### src/rtl/ssp_rx_engine.sv
// SSP slave receive engine: synchronises the serial inputs to PCLK,
// deserialises WORD_SIZE-bit frames and strobes each word into the RX FIFO.
module ssp_rx_engine #(
    parameter int WORD_SIZE   = 8,
    parameter bit MSB_FIRST   = 1'b1,
    parameter int SYNC_STAGES = 2
) (
    input  logic                 PCLK,
    input  logic                 CLEAR,
    input  logic                 ENABLE,
    input  logic                 SSPCLKIN,
    input  logic                 SSPFSSIN,
    input  logic                 SSPRXD,
    input  logic                 FIFOFULL,
    input  logic                 OVR_CLR,
    output logic [WORD_SIZE-1:0] RXDATA,
    output logic                 RXWRITE,
    output logic                 RXBUSY,
    output logic                 RXOVR,
    output logic                 RXFRMERR
);

    typedef enum logic [1:0] {
        IDLE  = 2'd0,
        SHIFT = 2'd1,
        DONE  = 2'd2
    } state_t;

    localparam logic [4:0] LAST_BIT = 5'(WORD_SIZE - 1);

    logic [SYNC_STAGES-1:0] sclk_sync_q, sclk_sync_d;
    logic [SYNC_STAGES-1:0] fss_sync_q, fss_sync_d;
    logic [SYNC_STAGES-1:0] rxd_sync_q, rxd_sync_d;
    logic                   sclk_dly_q, sclk_dly_d;

    state_t                 state_q, state_d;
    logic [4:0]             bitcnt_q, bitcnt_d;
    logic [WORD_SIZE-1:0]   sr_q, sr_d;
    logic [WORD_SIZE-1:0]   rxdata_q, rxdata_d;
    logic                   rxwrite_q, rxwrite_d;
    logic                   rxbusy_q, rxbusy_d;
    logic                   rxovr_q, rxovr_d;
    logic                   rxfrmerr_q, rxfrmerr_d;

    logic                   sclk_s, fss_s, rxd_s;
    logic                   rise, fall, ovr_set;
    logic [WORD_SIZE-1:0]   sr_shift;

    // Identical synchroniser chains keep clock, frame sync and data aligned
    always_comb begin
        sclk_sync_d = {sclk_sync_q[SYNC_STAGES-2:0], SSPCLKIN};
        fss_sync_d  = {fss_sync_q[SYNC_STAGES-2:0], SSPFSSIN};
        rxd_sync_d  = {rxd_sync_q[SYNC_STAGES-2:0], SSPRXD};
        sclk_s      = sclk_sync_q[SYNC_STAGES-1];
        fss_s       = fss_sync_q[SYNC_STAGES-1];
        rxd_s       = rxd_sync_q[SYNC_STAGES-1];
        sclk_dly_d  = sclk_s;
        rise        = sclk_s & ~sclk_dly_q;
        fall        = ~sclk_s & sclk_dly_q;
    end

    // Shift-register input depends on the configured bit order
    always_comb begin
        if (MSB_FIRST) begin
            sr_shift = {sr_q[WORD_SIZE-2:0], rxd_s};
        end else begin
            sr_shift = {rxd_s, sr_q[WORD_SIZE-1:1]};
        end
    end

    // Frame FSM next state; the word is completed on the rise carrying its last bit
    always_comb begin
        state_d    = state_q;
        bitcnt_d   = bitcnt_q;
        sr_d       = sr_q;
        rxdata_d   = rxdata_q;
        rxwrite_d  = 1'b0;
        rxfrmerr_d = rxfrmerr_q;
        ovr_set    = 1'b0;
        if (!ENABLE) begin
            state_d  = IDLE;
            bitcnt_d = 5'd0;
        end else begin
            unique case (state_q)
                IDLE: begin
                    if (fall && fss_s) begin
                        state_d  = SHIFT;
                        bitcnt_d = 5'd0;
                    end
                end
                SHIFT: begin
                    if (rise) begin
                        sr_d     = sr_shift;
                        bitcnt_d = bitcnt_q + 5'd1;
                        if (bitcnt_q == LAST_BIT) begin
                            state_d = DONE;
                            if (FIFOFULL) begin
                                ovr_set = 1'b1;
                            end else begin
                                rxwrite_d = 1'b1;
                                rxdata_d  = sr_shift;
                            end
                        end
                    end else if (fall && fss_s && bitcnt_q != 5'd0) begin
                        rxfrmerr_d = 1'b1;
                        bitcnt_d   = 5'd0;
                    end
                end
                DONE: begin
                    if (fall) begin
                        state_d  = fss_s ? SHIFT : IDLE;
                        bitcnt_d = 5'd0;
                    end
                end
                default: begin
                    state_d  = IDLE;
                    bitcnt_d = 5'd0;
                end
            endcase
        end
        rxovr_d  = ovr_set | (rxovr_q & ~OVR_CLR);
        rxbusy_d = (state_d != IDLE);
    end

    // All state and registered outputs
    always_ff @(posedge PCLK or posedge CLEAR) begin
        if (CLEAR) begin
            sclk_sync_q <= '0;
            fss_sync_q  <= '0;
            rxd_sync_q  <= '0;
            sclk_dly_q  <= 1'b0;
            state_q     <= IDLE;
            bitcnt_q    <= 5'd0;
            sr_q        <= '0;
            rxdata_q    <= '0;
            rxwrite_q   <= 1'b0;
            rxbusy_q    <= 1'b0;
            rxovr_q     <= 1'b0;
            rxfrmerr_q  <= 1'b0;
        end else begin
            sclk_sync_q <= sclk_sync_d;
            fss_sync_q  <= fss_sync_d;
            rxd_sync_q  <= rxd_sync_d;
            sclk_dly_q  <= sclk_dly_d;
            state_q     <= state_d;
            bitcnt_q    <= bitcnt_d;
            sr_q        <= sr_d;
            rxdata_q    <= rxdata_d;
            rxwrite_q   <= rxwrite_d;
            rxbusy_q    <= rxbusy_d;
            rxovr_q     <= rxovr_d;
            rxfrmerr_q  <= rxfrmerr_d;
        end
    end

    assign RXDATA   = rxdata_q;
    assign RXWRITE  = rxwrite_q;
    assign RXBUSY   = rxbusy_q;
    assign RXOVR    = rxovr_q;
    assign RXFRMERR = rxfrmerr_q;

endmodule

### config.mk
export PLATFORM = ihp-sg13g2
export DESIGN_NAME = ssp_rx_engine
export DESIGN_NICKNAME = d
export VERILOG_FILES = /design/src/rtl/ssp_rx_engine.sv
export SDC_FILE = /design/constraint.sdc
export NUM_CORES = 1
export LEC_CHECK = 0
export BUFFER_PORTS_ARGS = -buffer_cell sg13g2_buf_1
export CAP_MARGIN = 20
export CELL_PAD_IN_SITES_DETAIL_PLACEMENT = 1
export CELL_PAD_IN_SITES_GLOBAL_PLACEMENT = 1
export CORE_ASPECT_RATIO = 1.2
export CORE_MARGIN = 25
export CORE_UTILIZATION = 46
export CTS_CLUSTER_DIAMETER = 50
export DETAILED_ROUTE_END_ITERATION = 10
export PLACE_DENSITY = 0.87
export SLEW_MARGIN = 20
export SYNTH_ARGS = -nofsm -noshare
export SYNTH_HDL_FRONTEND = slang
export SYNTH_SLANG_ARGS = --single-unit
### constraint.sdc
create_clock -name PCLK -period 1.15 [get_ports PCLK]
set_input_delay 0.0575 -clock PCLK [delete_from_list [all_inputs] [get_ports PCLK]]
set_output_delay 0.0575 -clock PCLK [all_outputs]
set_load 0.01 [all_outputs]
==> impl_metrics.csv, run 1 <==
group,metric,value,unit
power,worst_ir_drop_vdd,6.83,mV
worst_setup_path,crit_type,"reg -> reg",
cts,clockRootBuffer,"buf_4",
worst_setup_path,start_kind,"flop",
final_layout,final_core_utilization,58.4,%
drt,remaining_drc_errors,0,
global_route,grt_max_degree,9,
floorplanning,fp.dieW,117,µm
worst_setup_path,path_cells,"and3_2 -> nand2_2 -> nor4_2 -> buf_8 -> mux2_1",
final_layout,multiInputGateArea,771,µm²
place,dpl.hpwl,3.31,mm
floorplanning,io-pin-count,20,
timing,min_period,1100,ps
drt,vias,943,
place,dpl.cell_count,136,
global_route,grt_pass1_wl,6.78,mm
synthesis,ys_warn_count,1,
cts,numCtsBuffers,9,
synthesis,synth_compound_area_share,5.06,%
floorplanning,n_tap_cell,0,
final_layout,drive_gt1_share,14.0,%
cts,insertion_delay,220,ps
global_route,antenna_found_initial,0,
synthesis,synthTopCellsByArea,"dfrbpq_1, mux2_1, a21oi_1",
floorplanning,die_area,0.0152,mm²
synthesis,synth_comb_area_leader,"simple AND/OR/NAND/NOR gates",
worst_setup_path,end_kind,"flop",
cts,clk_pin_slew_worst_paths,40,ps
worst_setup_path,path_max_fanout,8,
floorplanning,coreArea,0.00501,mm²
worst_setup_path,cp_top_family,"simple AND/OR/NAND/NOR gates",
timing,fin_skew,2.87,ps
global_route,grt_use_total,4.09,%
hold_path,min_path_type,"in -> reg",
synthesis,synthTopCellsByCount,"dfrbpq_1, mux2_1, a21oi_1, inv_1",
timing,max_freq,905,MHz
timing,setup_ws,45.1,ps
synthesis,synth_top_cell_by_area,"dfrbpq_1",
drt,wl_metal3,1.65,mm
synthesis,synth-main-ff-cell,"dfrbpq_1",
synthesis,netlist.area_leader.share,65.4,%
synthesis,synth_cell_types,25,
cts,cts_tree,"built",
drt,dr.pass1.iters,4,
final_layout,fin_nets,160,
synthesis,synth.area.mux_share,11.0,%
synthesis,ys_seq_area_share,65.4,%
worst_setup_path,worst-path-buf-inv,1,
place,pre_cts_ws,49.1,ps
drt,top_layer,"Metal5",
worst_setup_path,critical-path-max-stage-delay,220,ps
timing,hold_viol,0,
timing,max_slew_margin,90.1,%
drt,drtIter0Drc,39,
global_route,overflow,0,
synthesis,synthMostInstantiatedCell,"dfrbpq_1",
place,gp_congestion,0.493,
outcome,status,"complete, no violations",
timing,fin_hold_ws,44.5,ps
run,cap_violations,0,
synthesis,avgSynthCellArea,23.1,µm²
drt,totalWireLength,4.26,mm
floorplanning,initial_core_util,49.4,%
synthesis,yosys.area_share.simple,15.0,%
final_layout,nFillCells,314,
cts,cts_sinks,33,
timing,rsz0062_at_grt,"false",
timing,drv_fanout,0,
place,port_buffers,19,
synthesis,synth_fp_nets,115,
power,powerDensity,835,mW/mm²
timing,worst_pin_slew,248,ps
cts,ctsHtreeMaxLevel,3,
final_layout,syn2layout_area_growth,18.3,%
final_layout,seq_area,0.00162,mm²
synthesis,mappedNetlistArea,0.00247,mm²
global_route,first_global_vias,1013,
floorplanning,rows,20,
drt,wl_metal2,2.54,mm
synthesis,synthXorXnorAreaFrac,0,%
worst_setup_path,critPathArrivalTime,1210,ps
synthesis,synth_seq_cells,33,
timing,finalMaxSlewViolations,0,
worst_setup_path,crit_required,1250,ps
power,leakage,131,nW
timing,finalSetupViolations,0,
final_layout,diodes,0,
synthesis,synthCells,107,
timing,fin_crit_sh,96.1,%
worst_setup_path,cpMaxStageDelayCell,"nor4_2",
floorplanning,die_y,130,µm
cts,clock_path_buffers,2,
timing,finalSetupTns,0,ps
drt,avgViaCountPerCell,6.01,
final_layout,finalNonFillerCells,157,
drt,ant_nets,0,
drt,dr_wl_metal4,59,µm
drt,avgRoutedWirePerCell,27.1,µm
[state kept, by name (all words and copies together), names as in the netlist]
| signal | count |
|---|---|
| RXBUSY | 1 |
| bitcnt_q | 5 |
| state_q | 2 |
| RXOVR | 1 |
| RXFRMERR | 1 |
| sr_q | 7 |
| sclk_sync_q | 2 |
| RXDATA | 8 |
| rxd_sync_q | 2 |
| sclk_dly_q | 1 |
| RXWRITE | 1 |
| fss_sync_q | 2 |
[worst register-to-register path: stages (launching register included)]
cell	delay (ps)
dfrbpq_2	210
and3_2	170
nand2_2	80
nor4_2	220
buf_8	140
mux2_1	170
[metrics by stage]
stage	power, mW	area (µm²)
2_1_floorplan	1.81	2470
3_3_place_gp	1.86	2670
3_5_place_dp	1.88	2670
4_1_cts	2.45	2880
5_1_grt	2.53	2920
6_report	2.44	2920
[worst paths after layout]
check	start	to	slack, ps	cells after the start
worst max-delay path	bitcnt_q[2]$_DFFE_PP0P_	RXDATA[3]$_DFFE_PP0P_	50	5
worst min-delay path	FIFOFULL	RXOVR$_DFF_PP0_	40	3
worst max register to register	bitcnt_q[2]$_DFFE_PP0P_	RXDATA[3]$_DFFE_PP0P_	50	5
worst min register to register	fss_sync_q[0]$_DFF_PP0_	fss_sync_q[1]$_DFF_PP0_	190	0
max in group asynchronous	CLEAR	fss_sync_q[1]$_DFF_PP0_	710	3
min in group asynchronous	CLEAR	fss_sync_q[0]$_DFF_PP0_	150	2
[area by class of cell]
type | instances | share of cell area (%)
sequential | 33 | 55.3
timing repair buffer | 37 | 11.4
multi-input combinational | 65 | 26.4
clock inverter | 7 | 1.30
clock buffer | 9 | 4.47
inverter | 6 | 1.12
[cell families (layout without fill, tap and decap cells)]
group,Yosys count,after routing
flip-flops,33,33
AO/OA/AOI/OAI,13,13
buffers and inverters,9,59
multiplexers,15,15
AND/OR/NAND/NOR,37,37
[placed cells by master, fill, tap and decap left out]
cell type | netlist | routed
dfrbpq_1 | 33 | 32
buf_1 | 0 | 28
mux2_1 | 15 | 15
inv_1 | 6 | 13
buf_4 | 0 | 10
a21oi_1 | 8 | 8
nor3_1 | 5 | 5
nand3_1 | 5 | 5
nor2b_1 | 5 | 4
nor2_1 | 4 | 4
dlygate4sd3_1 | 0 | 4
nand3b_1 | 3 | 3
nand2b_1 | 3 | 3
buf_2 | 1 | 3
nor2_2 | 2 | 2
nand2_1 | 2 | 2
o21ai_1 | 2 | 2
a22oi_1 | 2 | 2
nand2b_2 | 1 | 1
nor2b_2 | 0 | 1
or2_1 | 1 | 1
and3_2 | 1 | 1
nand2_2 | 1 | 1
and2_1 | 1 | 1
nor4_2 | 1 | 1
nand4_1 | 1 | 1
a21o_1 | 1 | 1
and4_1 | 1 | 1
dfrbpq_2 | 0 | 1
buf_8 | 2 | 1
[metal layers]
| metal | vias to the layer above | GRT usage, % |
|---|---|---|
| Metal1 | 495 | - |
| Metal2 | 436 | 11.6 |
| Metal3 | 10 | 5.44 |
| Metal4 | 2 | 0 |
| Metal5 | - | 0 |
[power by group]
part | switching (mW) | internal, mW
clock network | 0.271 | 0.304
logic | 0.0841 | 0.0812
registers | 0.0372 | 1.66
[repair_timing]
action                     CTS  global route
gates resized for setup      0             7
hold buffers                 3             1
hold endpoints to repair     3             1
setup buffers                0             1
setup endpoints to repair    0            19
No activity file was read; power rests on OpenSTA's default activity.
==> run 2, diff against run 1 <==
Settings changed: CORE_UTILIZATION 46 to 42, PLACE_DENSITY 0.87 to 0.84.
Clock period 1.15 ns to 0.9 ns, I/O delays scaled along.
==> impl_metrics.csv, run 2 (synthesis results as in run 1) <==
group,metric,value,unit
place,dpl.cell_count,147,
timing,min_period,1030,ps
place,pre_cts_ws,-114,ps
cts,ctsHtreeMaxLevel,3,
cts,numCtsBuffers,9,
final_layout,largest_reg_flops,8,
worst_setup_path,critical-path-max-stage-delay,240,ps
power,pwr-share-comb,7.4,%
cts,clk_pin_slew_worst_paths,40,ps
power,swShare,16.5,%
final_layout,final_cell_mix,"buf_1, dfrbpq_1, mux2_1",
final_layout,fin_nets,175,
worst_setup_path,cp_top_family,"simple AND/OR/NAND/NOR gates",
final_layout,design_area,0.00310,mm²
cts,cts_sinks,33,
floorplanning,initial_core_util,44.8,%
timing,setup_ws,-128,ps
worst_setup_path,cpMaxStageDelayCell,"nor4_2",
timing,max_freq,973,MHz
floorplanning,io-pin-count,20,
worst_setup_path,cp.depth,4,
timing,fin_skew,5.35,ps
place,place_area,0.00276,mm²
drt,drtIter0Drc,42,
worst_setup_path,path_cells,"nand3b_1 -> nor4_2 -> buf_8 -> mux2_1",
drt,vias,1047,
worst_setup_path,reg2reg_depth,4,
global_route,antenna_found_initial,0,
floorplanning,rows,21,
worst_setup_path,end_kind,"flop",
floorplanning,n_tap_cell,0,
cts,insertion_delay,230,ps
power,clock_power_share,23.8,%
place,dpl.hpwl,3.27,mm
global_route,grt_max_degree,9,
timing,max_slew_margin,91.5,%
drt,avgViaCountPerCell,6.09,
worst_setup_path,r2r_end,"RXDATA[1]$_DFFE_PP0P_",
power,p_switching,0.522,mW
final_layout,syn2layout_area_growth,25.2,%
floorplanning,fp.dieW,120,µm
final_layout,layout_commonest_cell,"buf_1",
place,gp_congestion,0.485,
global_route,first_global_vias,1172,
global_route,overflow,0,
timing,worst_pin_slew,214,ps
timing,finalSetupViolations,25,
final_layout,nFillCells,355,
global_route,grt_pass1_wl,7.37,mm
timing,finalSetupTns,-2020,ps
drt,totalWireLength,4.56,mm
worst_setup_path,critPathArrivalTime,1130,ps
worst_setup_path,crit_type,"reg -> reg",
floorplanning,coreArea,0.00552,mm²
final_layout,finalNonFillerCells,172,
hold_path,min_path_type,"in -> reg",
drt,remaining_drc_errors,0,
power,leakage,151,nW
worst_setup_path,reg2reg_from,"state_q[1]$_DFF_PP0_",
final_layout,diodes,0,
cts,cts_tree,"built",
timing,drv_fanout,0,
worst_setup_path,start_kind,"flop",
worst_setup_path,crit_required,1000,ps
floorplanning,die_y,134,µm
drt,ant_nets,0,
timing,hold_viol,0,
worst_setup_path,worst-path-buf-inv,1,
power,powerDensity,1020,mW/mm²
outcome,status,"complete, but fails checks",
place,port_buffers,19,
cts,clock_path_buffers,2,
power,internal_power,2.64,mW
hold_path,whs_path_depth,3,
timing,finalMaxSlewViolations,0,
run,cap_violations,0,
drt,avgRoutedWirePerCell,26.5,µm
global_route,grt_use_total,4.36,%
hold_path,min_to,"RXOVR$_DFF_PP0_",
worst_setup_path,path_max_fanout,8,
power,seqPwrFrac,68.8,%
outcome,failed_checks,"negative setup slack",
hold_path,min_from,"FIFOFULL",
timing,fin_crit_sh,114,%
final_layout,drive_gt1_share,20.3,%
drt,dr.pass1.iters,4,
worst_setup_path,reg2reg_slack,-130,ps
timing,rsz0062_at_grt,"true",
power,worst_ir_drop_vdd,7.73,mV
cts,clockRootBuffer,"buf_4",
floorplanning,die_area,0.0161,mm²
## run 2: how the worst max path moves through the flow
| stage | start | end |
|---|---|---|
| 2_1_floorplan | bitcnt_q[0]$_DFFE_PP0P_ | RXDATA[0]$_DFFE_PP0P_ |
| 3_3_place_gp | bitcnt_q[2]$_DFFE_PP0P_ | RXDATA[3]$_DFFE_PP0P_ |
| 3_5_place_dp | state_q[0]$_DFF_PP0_ | bitcnt_q[2]$_DFFE_PP0P_ |
| 4_1_cts | bitcnt_q[2]$_DFFE_PP0P_ | RXDATA[1]$_DFFE_PP0P_ |
| 5_1_grt | state_q[1]$_DFF_PP0_ | RXDATA[1]$_DFFE_PP0P_ |
| 6_report | state_q[1]$_DFF_PP0_ | RXDATA[1]$_DFFE_PP0P_ |
## run 2: tightest hold or removal path: stages
cell	delay, ps
buf_1	90
nand3_1	70
o21ai_1	50
## run 2: timing repair
action                                 4_1_cts  5_1_grt
resized for setup                            9        6
pin swaps                                    3        3
endpoints found under the hold margin        4        0
setup endpoints to repair                   25       25
gates cloned                                 0        0
setup buffers                                5        2
hold buffers                                 4        0
## run 2: power groups by stage
stage	clock [mW]	combinational (mW)	sequential, mW
2_1_floorplan	0	0.123	2.20
3_3_place_gp	0	0.194	2.20
3_5_place_dp	0	0.203	2.20
4_1_cts	0.772	0.228	2.18
5_1_grt	0.842	0.258	2.19
6_report	0.753	0.233	2.17
## run 2: per-stage QoR
stage | hold WS [ps] | util [%] | total power, mW
2_1_floorplan | 77.2 | - | 2.32
3_3_place_gp | 129 | 50.0 | 2.39
3_5_place_dp | 130 | 50.0 | 2.40
4_1_cts | 20.6 | 55.6 | 3.18
5_1_grt | 66.4 | 56.0 | 3.28
6_report | 60.7 | 56.0 | 3.16
## run 2: final cells by class
type                            instances  area [µm²]  area share, %
Timing Repair Buffer                   52         466           15.1
Clock buffer                            9         131           4.22
Sequential cell                        33        1620           52.5
Clock inverter                          7        38.1           1.23
Inverter                                6        32.7           1.06
Multi-Input combinational cell         65         804           26.0
## run 2: metal layers
| metal | up-vias | global-route usage (%) | routed length [µm] |
|---|---|---|---|
| Metal3 | 39 | 6.40 | 1870 |
| Metal5 | - | 0 | 0 |
| Metal1 | 526 | - | - |
| Metal4 | 0 | 0.264 | 205 |
| Metal2 | 482 | 11.4 | 2490 |
